### config.mk
export PLATFORM = ihp-sg13g2
export DESIGN_NAME = fp_special_case_stage
export DESIGN_NICKNAME = d
export VERILOG_FILES = /design/src/rtl/fp_pkg.sv /design/src/rtl/fp_unpack_classify.sv /design/src/rtl/fp_special_case_stage.sv
export SDC_FILE = /design/constraint.sdc
export NUM_CORES = 1
export LEC_CHECK = 0
export BUFFER_PORTS_ARGS = -buffer_cell sg13g2_buf_2
export CAP_MARGIN = 20
export CORE_MARGIN = 20
export CORE_UTILIZATION = 37
export CTS_BUF_LIST = sg13g2_buf_4
export CTS_CLUSTER_SIZE = 5
export DETAILED_ROUTE_END_ITERATION = 8
export GPL_TIMING_DRIVEN = 0
export SLEW_MARGIN = 10
export SYNTH_ARGS = -nofsm -noshare
export SYNTH_HDL_FRONTEND = slang
export SYNTH_HIERARCHICAL = 1
export SYNTH_SLANG_ARGS = --single-unit
### constraint.sdc
create_clock -name clk -period 4.82 [get_ports clk]
set_input_delay 0.964 -clock clk [delete_from_list [all_inputs] [get_ports clk]]
set_output_delay 0.964 -clock clk [all_outputs]
set_load 0.05 [all_outputs]
### src/rtl/fp_pkg.sv
// Shared definitions for the floating-point datapath.
//   - operation encodings (FP_OP_ADD / FP_OP_SUB / FP_OP_MUL; 2'b11 is reserved)
//   - operand class enum produced by fp_unpack_classify
//   - fp_qnan(): canonical quiet NaN {0, all-ones exponent, 1 followed by zeros}
//     for any exponent/mantissa width up to 127 bits in total
package fp_pkg;

    localparam logic [1:0] FP_OP_ADD = 2'b00;
    localparam logic [1:0] FP_OP_SUB = 2'b01;
    localparam logic [1:0] FP_OP_MUL = 2'b10;

    typedef enum logic [2:0] {
        FP_CLS_ZERO    = 3'd0,
        FP_CLS_SUBNORM = 3'd1,
        FP_CLS_NORMAL  = 3'd2,
        FP_CLS_INF     = 3'd3,
        FP_CLS_QNAN    = 3'd4,
        FP_CLS_SNAN    = 3'd5
    } fp_class_e;

    function automatic logic [127:0] fp_qnan(input int exp_w, input int man_w);
        logic [127:0] exp_ones;
        exp_ones = (128'(1) << exp_w) - 128'(1);
        return (exp_ones << man_w) | (128'(1) << (man_w - 1));
    endfunction

endpackage

### src/rtl/fp_unpack_classify.sv
// Combinational unpack and classification of one raw IEEE-754 operand.
// Configuration macro: FP_SUBNORM_EN
//   defined   -> subnormals are classed FP_CLS_SUBNORM (hidden bit 0, exp 1)
//   undefined -> subnormals are flushed: classed FP_CLS_ZERO, mantissa 0
// Ports:
//   word      in   raw operand {sign, exponent, stored mantissa}
//   sign      out  sign bit
//   cls       out  operand class
//   exp_eff   out  effective exponent (1 when the stored exponent is 0)
//   man_full  out  mantissa with hidden bit prepended
module fp_unpack_classify
    import fp_pkg::*;
#(
    parameter int EXP_W = 8,
    parameter int MAN_W = 23,
    localparam int W = 1 + EXP_W + MAN_W
) (
    input  logic [W-1:0]     word,
    output logic             sign,
    output fp_class_e        cls,
    output logic [EXP_W-1:0] exp_eff,
    output logic [MAN_W:0]   man_full
);

    logic [EXP_W-1:0] exp_f;
    logic [MAN_W-1:0] man_f;
    logic             exp_max;
    logic             exp_zero;
    logic             man_zero;

    assign sign     = word[W-1];
    assign exp_f    = word[W-2:MAN_W];
    assign man_f    = word[MAN_W-1:0];
    assign exp_max  = &exp_f;
    assign exp_zero = ~|exp_f;
    assign man_zero = ~|man_f;

    always_comb begin
        cls = FP_CLS_NORMAL;
        if (exp_max) begin
            if (man_zero)
                cls = FP_CLS_INF;
            else if (man_f[MAN_W-1])
                cls = FP_CLS_QNAN;
            else
                cls = FP_CLS_SNAN;
        end else if (exp_zero) begin
            if (man_zero)
                cls = FP_CLS_ZERO;
            else
`ifdef FP_SUBNORM_EN
                cls = FP_CLS_SUBNORM;
`else
                cls = FP_CLS_ZERO;
`endif
        end
    end

    assign exp_eff = exp_zero ? {{(EXP_W-1){1'b0}}, 1'b1} : exp_f;

`ifdef FP_SUBNORM_EN
    assign man_full = {~exp_zero, man_f};
`else
    // A flushed subnormal carries no mantissa bits forward.
    assign man_full = exp_zero ? '0 : {1'b1, man_f};
`endif

endmodule

### src/rtl/fp_special_case_stage.sv
// Special-case stage: resolves NaN / infinity / zero operands into a final
// bypass word, otherwise forwards unpacked operands to the alignment stage.
// One output register plus one skid entry; in_ready depends only on state.
// Configuration macro: FP_SUBNORM_EN (see fp_unpack_classify).
// Ports:
//   clk, rst                 clock, asynchronous active-high reset
//   in_valid/in_ready        upstream handshake
//   in_op, in_a, in_b        operation code and raw operands
//   out_valid/out_ready      downstream handshake
//   out_bypass, out_result   final word valid when out_bypass=1 (else 0)
//   out_op                   registered operation code
//   out_sign_a, out_sign_b   sign A, effective sign B
//   out_exp_a/b, out_man_a/b effective exponents, mantissas with hidden bit
//   out_exp_diff             |exp_a - exp_b|
//   out_a_bigger             |A| >= |B|
//   flag_invalid, flag_clear sticky invalid-operation flag and its clear
module fp_special_case_stage
    import fp_pkg::*;
#(
    parameter int EXP_W = 8,
    parameter int MAN_W = 23,
    localparam int W = 1 + EXP_W + MAN_W
) (
    input  logic             clk,
    input  logic             rst,
    input  logic             in_valid,
    output logic             in_ready,
    input  logic [1:0]       in_op,
    input  logic [W-1:0]     in_a,
    input  logic [W-1:0]     in_b,
    output logic             out_valid,
    input  logic             out_ready,
    output logic             out_bypass,
    output logic [W-1:0]     out_result,
    output logic [1:0]       out_op,
    output logic             out_sign_a,
    output logic             out_sign_b,
    output logic [EXP_W-1:0] out_exp_a,
    output logic [EXP_W-1:0] out_exp_b,
    output logic [MAN_W:0]   out_man_a,
    output logic [MAN_W:0]   out_man_b,
    output logic [EXP_W-1:0] out_exp_diff,
    output logic             out_a_bigger,
    output logic             flag_invalid,
    input  logic             flag_clear
);

    localparam logic [W-1:0] QNAN = W'(fp_qnan(EXP_W, MAN_W));
    localparam int P_W = 1 + W + 2 + 2 + 3 * EXP_W + 2 * (MAN_W + 1) + 1;

    logic             sign_a, sign_b;
    fp_class_e        cls_a, cls_b;
    logic [EXP_W-1:0] exp_a, exp_b;
    logic [MAN_W:0]   man_a, man_b;

    fp_unpack_classify #(.EXP_W(EXP_W), .MAN_W(MAN_W)) u_unpack_a (
        .word(in_a), .sign(sign_a), .cls(cls_a), .exp_eff(exp_a), .man_full(man_a)
    );
    fp_unpack_classify #(.EXP_W(EXP_W), .MAN_W(MAN_W)) u_unpack_b (
        .word(in_b), .sign(sign_b), .cls(cls_b), .exp_eff(exp_b), .man_full(man_b)
    );

    // Stage p0: bypass resolution on the incoming operands
    logic             sign_b_eff_p0, is_mul_p0;
    logic             a_nan, b_nan, a_inf, b_inf, a_zero, b_zero;
    logic             bypass_p0, invalid_p0, a_bigger_p0;
    logic [W-1:0]     result_p0;
    logic [EXP_W-1:0] exp_diff_p0;
    logic [P_W-1:0]   payload_p0;

    assign sign_b_eff_p0 = sign_b ^ (in_op == FP_OP_SUB);
    assign is_mul_p0     = (in_op == FP_OP_MUL);
    assign a_nan  = (cls_a == FP_CLS_QNAN) || (cls_a == FP_CLS_SNAN);
    assign b_nan  = (cls_b == FP_CLS_QNAN) || (cls_b == FP_CLS_SNAN);
    assign a_inf  = (cls_a == FP_CLS_INF);
    assign b_inf  = (cls_b == FP_CLS_INF);
    assign a_zero = (cls_a == FP_CLS_ZERO);
    assign b_zero = (cls_b == FP_CLS_ZERO);

    always_comb begin
        bypass_p0  = 1'b1;
        invalid_p0 = 1'b0;
        result_p0  = '0;
        if (a_nan || b_nan) begin
            // Propagate the first NaN, quieted.
            result_p0  = a_nan ? {in_a[W-1], {EXP_W{1'b1}}, 1'b1, in_a[MAN_W-2:0]}
                               : {in_b[W-1], {EXP_W{1'b1}}, 1'b1, in_b[MAN_W-2:0]};
            invalid_p0 = (cls_a == FP_CLS_SNAN) || (cls_b == FP_CLS_SNAN);
        end else if (a_inf || b_inf) begin
            if (is_mul_p0) begin
                if (a_zero || b_zero) begin
                    result_p0  = QNAN;
                    invalid_p0 = 1'b1;
                end else begin
                    result_p0 = {sign_a ^ sign_b, {EXP_W{1'b1}}, {MAN_W{1'b0}}};
                end
            end else if (a_inf && b_inf && (sign_a != sign_b_eff_p0)) begin
                result_p0  = QNAN;
                invalid_p0 = 1'b1;
            end else begin
                result_p0 = {a_inf ? sign_a : sign_b_eff_p0, {EXP_W{1'b1}}, {MAN_W{1'b0}}};
            end
        end else if (a_zero || b_zero) begin
            if (is_mul_p0)
                result_p0 = {sign_a ^ sign_b, {(W-1){1'b0}}};
            else if (a_zero && b_zero)
                result_p0 = {sign_a & sign_b_eff_p0, {(W-1){1'b0}}};
            else if (a_zero)
                result_p0 = {sign_b_eff_p0, in_b[W-2:0]};
            else
                result_p0 = in_a;
        end else begin
            bypass_p0 = 1'b0;
        end
    end

    assign exp_diff_p0 = (exp_a >= exp_b) ? (exp_a - exp_b) : (exp_b - exp_a);
    assign a_bigger_p0 = {exp_a, man_a} >= {exp_b, man_b};
    assign payload_p0  = {bypass_p0, result_p0, in_op, sign_a, sign_b_eff_p0,
                          exp_a, exp_b, man_a, man_b, exp_diff_p0, a_bigger_p0};

    // Stage p1: output register and skid entry
    logic [P_W-1:0] main_p1, skid_p1;
    logic           vld_p1, skid_vld_p1;
    logic           accept;

    assign in_ready = ~skid_vld_p1;
    assign accept   = in_valid & in_ready;

    always_ff @(posedge clk or posedge rst) begin
        if (rst) begin
            vld_p1      <= 1'b0;
            skid_vld_p1 <= 1'b0;
            main_p1     <= '0;
            skid_p1     <= '0;
        end else if (!vld_p1 || out_ready) begin
            // Main register drains or is empty: refill from skid first to keep order.
            if (skid_vld_p1) begin
                main_p1     <= skid_p1;
                vld_p1      <= 1'b1;
                skid_vld_p1 <= 1'b0;
            end else if (accept) begin
                main_p1 <= payload_p0;
                vld_p1  <= 1'b1;
            end else begin
                vld_p1 <= 1'b0;
            end
        end else if (accept) begin
            skid_p1     <= payload_p0;
            skid_vld_p1 <= 1'b1;
        end
    end

    always_ff @(posedge clk or posedge rst) begin
        if (rst)
            flag_invalid <= 1'b0;
        else if (accept && invalid_p0)
            flag_invalid <= 1'b1;
        else if (flag_clear)
            flag_invalid <= 1'b0;
    end

    assign out_valid = vld_p1;
    assign {out_bypass, out_result, out_op, out_sign_a, out_sign_b,
            out_exp_a, out_exp_b, out_man_a, out_man_b, out_exp_diff, out_a_bigger} = main_p1;

endmodule

Yosys cells after proc, flatten, opt, wreduce, memory -nomap -nowiden
Cells that the tools add are included.

Register bits: 223. Bits in latches: 0. Bits in writable memories: 0. ROM bits: 0. Input bits: 71. Output and inout bits: 113. Memories kept: 0.

Add/sub/neg operators: 2. $mul: 0. Div/mod/pow operators: 0. Order comparisons: 2. Equal/unequal tests: 9. Shifts and indexed selects: 0. Muxes and demuxes: 39. Bitwise gates (word level): 6. Reduce and logical (&&, ||, !) cells: 25.

Operators by type and width (count): two-way mux 32 bit (10); two-way mux 110 bit (2); two-way mux 24 bit (2); OR reduction 23 bit (2); greater-or-equal comparator 32 bit (1); two-way mux 8 bit (3); two-way mux 1 bit (16); AND reduction 8 bit (2); OR reduction 8 bit (2); subtractor 8 bit (2); equality test 3 bit, second input constant (4); two-way mux 3 bit (4); greater-or-equal comparator 8 bit (1); logical OR 1 bit (7); equality test 3 x 2 -> 1 bit, second input constant (2); logical NOT 3 bit (2); nonzero test 2 bit (3); logical AND 1 bit (4); two-way mux 2 bit (2); AND reduction 2 bit (2); bitwise AND 1 bit (2); equality test 2 x 1 -> 1 bit, second input constant (1); equality test 2 bit, second input constant (1); NOT 1 bit (2); other kinds (3) (4).

Depth between registers and ports, before layout
Gate-level depths: netlist of run 1.

Depth after elaboration: 12. Depth in mapped cells: 17. Mapped depth without buffers: 13.

Hierarchy
The synthesis of run 1 kept the hierarchy.

By module, submodules not included: fp_special_case_stage (times used 1, cells an instance 1215, area each 20367.4 um^2, sequential area each 10924.5 um^2); fp_unpack_classify (times used 2, cells an instance 52, area each 535.2 um^2, sequential area each 0.0 um^2).

Least setup slack after synthesis of run 1
OpenSTA, ideal clock, no wires.

Kind: input to register. Start point: input in_b[25]. End point: register skid_p1[7]. Library setup time: 0.126 ns. Arrival: 2.688 ns. Data required time: 4.694 ns. Setup slack: 2.006 ns. Stages on the path: 14. Path buffers: 2. Path through: nor4_2 > nand2_2 > buf_4 > nand2b_1 > nor2b_2 > a221oi_1 > o21ai_1 > a21o_2 > and2_2 > buf_8 > mux2_1 > a22oi_1 > xor2_1 > o21ai_1.

Cells in the longest elaborated chain, start to end: 4. Elaborated cells on any way between the ends: 6. Those cells by class: add/sub: 2; order compare: 1; mux: 2; reduce/logical: 1.

RTL lines: start: declaration (line fp_special_case_stage.sv:30) `input logic [W-1:0] in_b,`; OR reduction 8 bit * (line fp_unpack_classify.sv:35) `assign exp_zero = ~|exp_f;`; two-way mux 8 bit * (line fp_unpack_classify.sv:59) `assign exp_eff = exp_zero ? {{(EXP_W-1){1'b0}}, 1'b1} : exp_f;`; net exp_b[0] (line fp_special_case_stage.sv:53) `logic [EXP_W-1:0] exp_a, exp_b;`; subtractor 8 bit or greater-or-equal comparator 8 bit (tied branches) (line fp_special_case_stage.sv:117) `assign exp_diff_p0 = (exp_a >= exp_b) ? (exp_a - exp_b) : (exp_b - exp_a);`; two-way mux 8 bit * (line fp_special_case_stage.sv:117); end signal: assignment (line fp_special_case_stage.sv:149) `skid_p1 <= payload_p0;`; end: declaration (line fp_special_case_stage.sv:123) `logic [P_W-1:0] main_p1, skid_p1;`.

The timed path passes the listed nets; every way through them passes the cells marked *. A chain may end at the register's enable or synchronous reset.

Worst setup path in the final report of run 1
Start point: input in_a[27]. End point: register main_p1[96].

Cells in the longest elaborated chain, start to end: 12. Elaborated cells on any way between the ends: 22. Those cells by class: eq/ne: 3; mux: 11; reduce/logical: 8.

RTL lines: start: declaration (line fp_special_case_stage.sv:29) `input logic [W-1:0] in_a,`; OR reduction 8 bit (line fp_unpack_classify.sv:35); two-way mux 2 bit (line fp_unpack_classify.sv:47) `end else if (exp_zero) begin`; two-way mux 3 bit * (line fp_unpack_classify.sv:40) `if (exp_max) begin`; net cls_a[1] (line fp_special_case_stage.sv:52) `fp_class_e cls_a, cls_b;`; logical NOT 3 bit (line fp_special_case_stage.sv:77) `assign a_zero = (cls_a == FP_CLS_ZERO);`; two-way mux 32 bit or logical AND 1 bit (tied branches) (line fp_special_case_stage.sv:108, fp_special_case_stage.sv:106); two-way mux 32 bit (line fp_special_case_stage.sv:106) `else if (a_zero && b_zero)`; two-way mux 32 bit (line fp_special_case_stage.sv:104) `if (is_mul_p0)`; two-way mux 32 bit (line fp_special_case_stage.sv:103) `end else if (a_zero || b_zero) begin`; two-way mux 32 bit (line fp_special_case_stage.sv:89) `end else if (a_inf || b_inf) begin`; two-way mux 32 bit * (line fp_special_case_stage.sv:84) `if (a_nan || b_nan) begin`; two-way mux 110 bit * (line fp_special_case_stage.sv:142) `end else if (accept) begin`; two-way mux 110 bit * (line fp_special_case_stage.sv:138) `if (skid_vld_p1) begin`; end signal: assignment (line fp_special_case_stage.sv:139) `main_p1 <= skid_p1;`; end signal: assignment (line fp_special_case_stage.sv:143) `main_p1 <= payload_p0;`; end: declaration (line fp_special_case_stage.sv:123).

The timed path passes the listed nets; every way through them passes the cells marked *. The select of a mux whose other input is x is not followed.

==> results.sh, run 1 <==
export IMPL_grt_pass1_vias=11400
export IMPL_period_needed_ns=3.42
export IMPL_ys_flop_type="dfrbpq_1"
export IMPL_r2r_end="skid_p1[58]"
export IMPL_grt_pass1_wl_um=87700
export IMPL_fin_area_sq_mm=0.0248
export IMPL_avgSynthCellArea_sq_um=16.3
export IMPL_place_area_sq_mm=0.0240
export IMPL_initial_core_util_pct=38.0
export IMPL_htree_levels=3
export IMPL_ys_seq_area_share_pct=51.0
export IMPL_rsz0062_at_grt="no"
export IMPL_irDropWorstVdd_v=0.00640
export IMPL_synth_fp_nets=1390
export IMPL_io_pins=184
export IMPL_drv_fanout=0
export IMPL_cts_made_buffers=55
export IMPL_hp_start="main_p1[17]"
export IMPL_r2r_cells=9
export IMPL_crit_arrival_ns=3.66
export IMPL_p_switching_mw=1.15
export IMPL_num_vias=11200
export IMPL_rows=62
export IMPL_fin_setup_tns_ns=0
export IMPL_synthTopCellsByArea="dfrbpq_1, o21ai_1, nand2_1, mux2_1, a21oi_1"
export IMPL_cts_hold_buf=0
export IMPL_outcome="complete, no violations"
export IMPL_gp_congestion=0.510
export IMPL_clk_root_buffer_cell="buf_4"
export IMPL_clk_pin_slew_ns=0.04
export IMPL_fmax_mhz=293
export IMPL_cp_required_ns=5.07
export IMPL_io_buffers=183
export IMPL_core_sq_mm=0.0564
export IMPL_area_growth_pct=15.7
export IMPL_insertion_delay_ns=0.40
export IMPL_worst_pin_slew_ns=0.407
export IMPL_hold_path_depth=2
export IMPL_final_max_slew_viol_count=0
export IMPL_critPathKind="in -> reg"
export IMPL_pre_cts_slack_ns=1.12
export IMPL_antenna_found_initial=0
export IMPL_hold_viol_final=0
export IMPL_r2r_start="skid_vld_p1"
export IMPL_rrSetupSlack_ns=2.67
export IMPL_ant_nets=0
export IMPL_grtUsageTotal_pct=9.98
export IMPL_yosysTopAreaCell="dfrbpq_1"
export IMPL_ys_types=36
export IMPL_cp_max_fo=8
export IMPL_slew_headroom_pct=83.8
export IMPL_antennaDiodeCount=0
export IMPL_cts_resized=0
export IMPL_die_area_sq_mm=0.0788
export IMPL_nNetsFinal=1747
export IMPL_synth_top_area_share_pct=51.0
export IMPL_cts_tree="done"
export IMPL_setup_viol=0
export IMPL_dr_pass1_iters=5
export IMPL_vias_per_cell=6.66
export IMPL_internal_power_mw=3.58
export IMPL_die_w_um=281
export IMPL_power_density_mw_per_mm2=191
export IMPL_wirelength_um=61200
export IMPL_netlist_instances=1319
export IMPL_clockPowerShare_pct=19.4
export IMPL_maxCapViolCount=0
export IMPL_ys_warnings_count=5
export IMPL_fin_skew_ns=0.0226
export IMPL_drive_gt1_share_pct=16.9
export IMPL_yosysMostFrequentCell="dfrbpq_1"
export IMPL_p_sw_share_pct=24.4
export IMPL_synthesis_area_sq_mm=0.0214
export IMPL_seqPwrFrac_pct=62.0
export IMPL_postCtsSetupRepairBufs=0
export IMPL_overflow=0
export IMPL_dieHeight_um=281
export IMPL_cp_end_kind="flip-flop"
export IMPL_n_fill_cell=3466
export IMPL_p_comb_share_pct=18.6
export IMPL_clock_sinks=223
export IMPL_grt_max_degree=9
export IMPL_tap_cells=0
export IMPL_hpwl_um=49600
export IMPL_start_kind="primary input"
export IMPL_wire_per_inst_um=36.3
export IMPL_cellLeakagePower_nw=2090
export IMPL_drt_iter0_markers=667
export IMPL_timing_final_ws_setup_ns=1.40
export IMPL_drc_errors=0
export IMPL_ys_top_cells_by_count="dfrbpq_1, nand2_1, o21ai_1"
export IMPL_hold_path_end="main_p1[17]"
export IMPL_post_route_period_util_pct=70.9
export IMPL_cts_path_max_buffers=3
export IMPL_min_path_type="reg -> reg"
export IMPL_ys_seq_elements=223
==> area by class of cell <==
cell class	instances	area [sq um]	area share, %
buffer	107	980	3.95
clock buffer	57	827	3.33
clock inverter	7	38.1	0.154
inverter	27	151	0.607
multi-input combinational	962	9390	37.8
sequential	223	10900	44.0
timing repair buffer	300	2510	10.1
==> sequential cells by signal, indices dropped and copies added (netlist names) <==
name and cells:
skid_p1 110, main_p1 110, flag_invalid 1, skid_vld_p1 1
out_valid 1
==> routing by layer <==
layer   wire length [um]  vias up  GRT usage (%)
Metal5               109        -         0.0617
Metal4              2700        6          0.512
Metal3             28200      341           16.5
Metal2             30100     5444           23.6
Metal1                 -     5410              -
==> metrics by stage <==
stage / power, mW / hold slack, ns / utilization [%] / std cells
finish: 4.74 / 0.281 / 44.0 / 1683
global route: 4.90 / 0.300 / 44.0 / 1683
CTS: 4.74 / 0.286 / 44.0 / 1683
detailed placement: 3.85 / 0.275 / 42.5 / 1619
global placement: 3.82 / 0.271 / 41.0 / 1502
floorplan: 3.53 / 0.262 / - / 1319
==> placed cells by master (no fill, tap or decap), drive strengths merged <==
| master | count |
|---|---|
| nor4 | 21 |
| nand3b | 6 |
| mux2 | 70 |
| a21oi | 128 |
| inv | 34 |
| dfrbpq | 223 |
| and2 | 123 |
| or2 | 8 |
| xor2 | 6 |
| nand3 | 7 |
| a221oi | 13 |
| nand4 | 11 |
| nor2b | 31 |
| and3 | 5 |
| a21o | 5 |
| buf | 464 |
| nor2 | 58 |
| and4 | 2 |
| or4 | 3 |
| nor3 | 11 |
| nand2b | 32 |
| a22oi | 27 |
| nand2 | 199 |
| xnor2 | 8 |
| o21ai | 188 |
==> critical path, stage by stage <==
cell	delay, ns
buf_2	0.09
nor4_2	0.16
nand2_2	0.23
buf_4	0.14
buf_1	0.14
and2_1	0.13
nor3_1	0.28
xnor2_1	0.14
nor2_1	0.10
buf_1	0.11
buf_1	0.16
a21o_1	0.19
buf_1	0.15
buf_2	0.11
buf_1	0.17
a22oi_1	0.18
nor2_1	0.08
a21oi_1	0.06
o21ai_1	0.09
==> power by group through the flow <==
stage,clock (mW),combinational [mW],sequential (mW)
after detailed placement,0,0.885,2.96
after global placement,0,0.840,2.98
final,0.919,0.883,2.94
after CTS,0.909,0.888,2.94
after floorplan,0,0.358,3.17
after global routing,0.990,0.952,2.95
==> how the worst max path moves through the flow <==
stage,depth (start not counted),slack (ns),startpoint,endpoint
2_1_floorplan,1,1.73,rst,flag_invalid
3_3_place_gp,2,0.78,rst,main_p1[80]
3_5_place_dp,19,1.12,in_b[25],main_p1[95]
4_1_cts,19,1.51,in_a[25],main_p1[95]
5_1_grt,18,1.29,in_a[20],main_p1[96]
6_report,19,1.40,in_a[27],main_p1[96]
==> cells by family after synthesis <==
kind of cell / after synthesis / synth area share [%]
compound gates: 361 / 15.9
xor+xnor: 14 / 0.948
buf+inv: 134 / 5.26
flops: 223 / 51.0
mux: 70 / 5.96
simple gates: 517 / 20.9
Note: power is estimated with default switching activity, not from simulation.
==> inputs of run 2 (changes only) <==
--- a/config.mk
+++ b/config.mk
@@ -5,6 +5,7 @@
 export SDC_FILE = /design/constraint.sdc
 export NUM_CORES = 1
 export LEC_CHECK = 0
+export ABC_AREA = 1
 export BUFFER_PORTS_ARGS = -buffer_cell sg13g2_buf_2
 export CAP_MARGIN = 20
 export CORE_MARGIN = 20
==> constraint.sdc (replaced) <==
create_clock -name clk -period 3.4 [get_ports clk]
set_input_delay 0.68 -clock clk [delete_from_list [all_inputs] [get_ports clk]]
set_output_delay 0.68 -clock clk [all_outputs]
set_load 0.05 [all_outputs]
==> run 2 against run 1 <==
Highest routed layer unchanged. Non-clock buffer count shrank 16. Via count shrank 3.0%. Synthesized cell count grew 4.2%. Sequential power grew 53%. Wire length shrank 8.1%. Register-to-register slack lost 1.2 ns. Global-route usage shrank 0.81 points. Hold slack gained 0.012 ns. Combinational power grew 83%.
==> results.sh, run 2 <==
export IMPL_outcome="complete, no violations"
export IMPL_num_vias=10900
export IMPL_worst_pin_slew_ns=0.467
export IMPL_cts_hold_buf=0
export IMPL_maxCapViolCount=0
export IMPL_drt_iter0_markers=672
export IMPL_rows=62
export IMPL_ant_nets=0
export IMPL_p_total_mw=7.41
export IMPL_cellLeakagePower_nw=2090
export IMPL_final_common_cell="nand2_1"
export IMPL_crit_buf_inv=5
export IMPL_postCtsSetupRepairBufs=0
export IMPL_wirelength_um=56200
export IMPL_hold_viol_final=0
export IMPL_dr_pass1_iters=5
export IMPL_cp_top_family="simple AND/OR/NAND/NOR gates"
export IMPL_wire_per_inst_um=32.4
export IMPL_nNetsFinal=1800
export IMPL_gp_congestion=0.510
export IMPL_ys_seq_area_share_pct=50.9
export IMPL_insertion_delay_ns=0.39
export IMPL_irDropWorstVdd_v=0.00713
export IMPL_cp_end_kind="flip-flop"
export IMPL_overflow=0
export IMPL_grt_pass1_vias=11000
export IMPL_grt_max_degree=9
export IMPL_die_w_um=281
export IMPL_fin_setup_tns_ns=0
export IMPL_cts_made_buffers=55
export IMPL_synth_fp_nets=1445
export IMPL_clk_root_buffer_cell="buf_4"
export IMPL_clk_pin_slew_ns=0.04
export IMPL_power_density_mw_per_mm2=299
export IMPL_area_growth_pct=15.6
export IMPL_final_max_slew_viol_count=0
export IMPL_layout_common_cells="nand2_1, o21ai_1, dfrbpq_1"
export IMPL_dieHeight_um=281
export IMPL_drc_errors=0
export IMPL_fmax_mhz=373
export IMPL_ys_types=33
export IMPL_grt_pass1_wl_um=81400
export IMPL_synth_top_area_share_pct=50.9
export IMPL_tap_cells=0
export IMPL_avgSynthCellArea_sq_um=15.6
export IMPL_io_pins=184
export IMPL_drv_fanout=0
export IMPL_die_area_sq_mm=0.0788
export IMPL_clock_sinks=223
export IMPL_cp_required_ns=3.66
export IMPL_largestRegisters="main_p1 (110), skid_p1 (110)"
export IMPL_vias_per_cell=6.27
export IMPL_crit_path_cell_trace="buf_2 > nor2_2 > nand3_1 > nor3_2 > a21oi_1 > nor3_1 > nor2_1 > nor2_2 > nand2_1 > buf_4 > nor2_2 > a21o_1 > buf_4 > buf_8 > buf_1 > a22oi_1 > a21oi_1 > o21ai_1 > o21ai_1"
export IMPL_start_kind="primary input"
export IMPL_slowest_stage="nor3_2"
export IMPL_fin_skew_ns=0.0218
export IMPL_yosysMostFrequentCell="nand2_1"
export IMPL_ys_seq_elements=223
export IMPL_holdWs_ns=0.292
export IMPL_crit_arrival_ns=2.94
export IMPL_initial_core_util_pct=38.1
export IMPL_slew_headroom_pct=81.4
export IMPL_grtUsageTotal_pct=9.16
export IMPL_cts_path_max_buffers=3
export IMPL_drive_gt1_share_pct=19.7
export IMPL_crit_top_cell="nor2_2"
export IMPL_n_fill_cell=3476
export IMPL_hpwl_um=46200
export IMPL_ys_top_cells_by_count="nand2_1, dfrbpq_1, o21ai_1"
export IMPL_cts_resized=0
export IMPL_cp_max_fo=8
export IMPL_synthTopCellsByArea="dfrbpq_1, o21ai_1, nand2_1, mux2_1, a21oi_1"
export IMPL_period_needed_ns=2.68
export IMPL_rsz0062_at_grt="no"
export IMPL_ys_warnings_count=5
export IMPL_critPathKind="in -> reg"
export IMPL_slowest_delay_ns=0.38
export IMPL_synthesis_area_sq_mm=0.0214
export IMPL_min_path_type="reg -> reg"
export IMPL_io_buffers=183
export IMPL_antenna_found_initial=0
export IMPL_cts_tree="done"
export IMPL_setup_viol=0
export IMPL_yosysTopAreaCell="dfrbpq_1"
export IMPL_antennaDiodeCount=0
export IMPL_core_sq_mm=0.0564
export IMPL_post_route_period_util_pct=78.8
export IMPL_netlist_instances=1374
export IMPL_htree_levels=3
export IMPL_ys_flop_type="dfrbpq_1"
-- run 2: cells by family (layout without fill, tap and decap cells) --
family | count (synthesis) | count (layout) | share of synthesized area (%)
AND/OR/NAND/NOR | 459 | 459 | 17.7
buffers and inverters | 230 | 590 | 7.51
multiplexers | 78 | 78 | 6.60
AO/OA/AOI/OAI | 374 | 374 | 16.5
flip-flops | 223 | 223 | 50.9
XOR/XNOR | 10 | 10 | 0.677
-- run 2: power by group --
group	switching, mW	internal [mW]
registers	0.197	4.31
clock network	0.660	0.618
logic	1.08	0.545
total	1.93	5.48
-- run 2: worst register-to-register path: stages, from the launching register on --
cell      delay (ns)
dfrbpq_1        0.17
buf_1           0.15
inv_1           0.09
a21oi_1         0.08
buf_2           0.11
buf_1           0.22
buf_1           0.16
buf_1           0.20
buf_1           0.18
buf_1           0.23
mux2_1          0.21
-- run 2: stage by stage --
step / setup slack [ns] / utilization [%] / instance area (sq um) / cells
detailed placement: 0.319 / 42.5 / 23900 / 1672
global placement: -0.304 / 41.0 / 23100 / 1557
finish: 0.720 / 44.0 / 24800 / 1734
CTS: 0.735 / 44.0 / 24800 / 1734
floorplan: 0.599 / - / 21500 / 1374
global route: 0.521 / 44.0 / 24800 / 1734
-- run 2: area by class of cell --
type | count | area, sq um | area share (%)
clock inverters | 5 | 30.8 | 0.124
plain buffers | 93 | 822 | 3.31
clock buffers | 57 | 827 | 3.34
multi-input cells | 921 | 8910 | 35.9
inverters | 137 | 791 | 3.19
repair buffers | 298 | 2490 | 10.1
flip-flops and latches | 223 | 10900 | 44.0
-- run 2: per-layer routing --
metal	vias up	routed length, um	track usage [%]
Metal3	330	25000	14.6
Metal5	-	5	0
Metal2	5095	28400	22.5
Metal1	5435	-	-
Metal4	4	2820	0.385
-- run 2: worst paths after layout --
check                      cells after the start         from          end  slack (ns)
min in group asynchronous                      3          rst  skid_p1[99]        0.72
hold reg to reg                                2  skid_p1[60]  skid_p1[60]        0.29
setup / recovery                              19     in_b[27]  main_p1[78]        0.72
hold / removal                                 2  skid_p1[60]  skid_p1[60]        0.29
max in group asynchronous                      7          rst  main_p1[54]        1.78
setup reg to reg                              10  skid_vld_p1  main_p1[12]        1.47
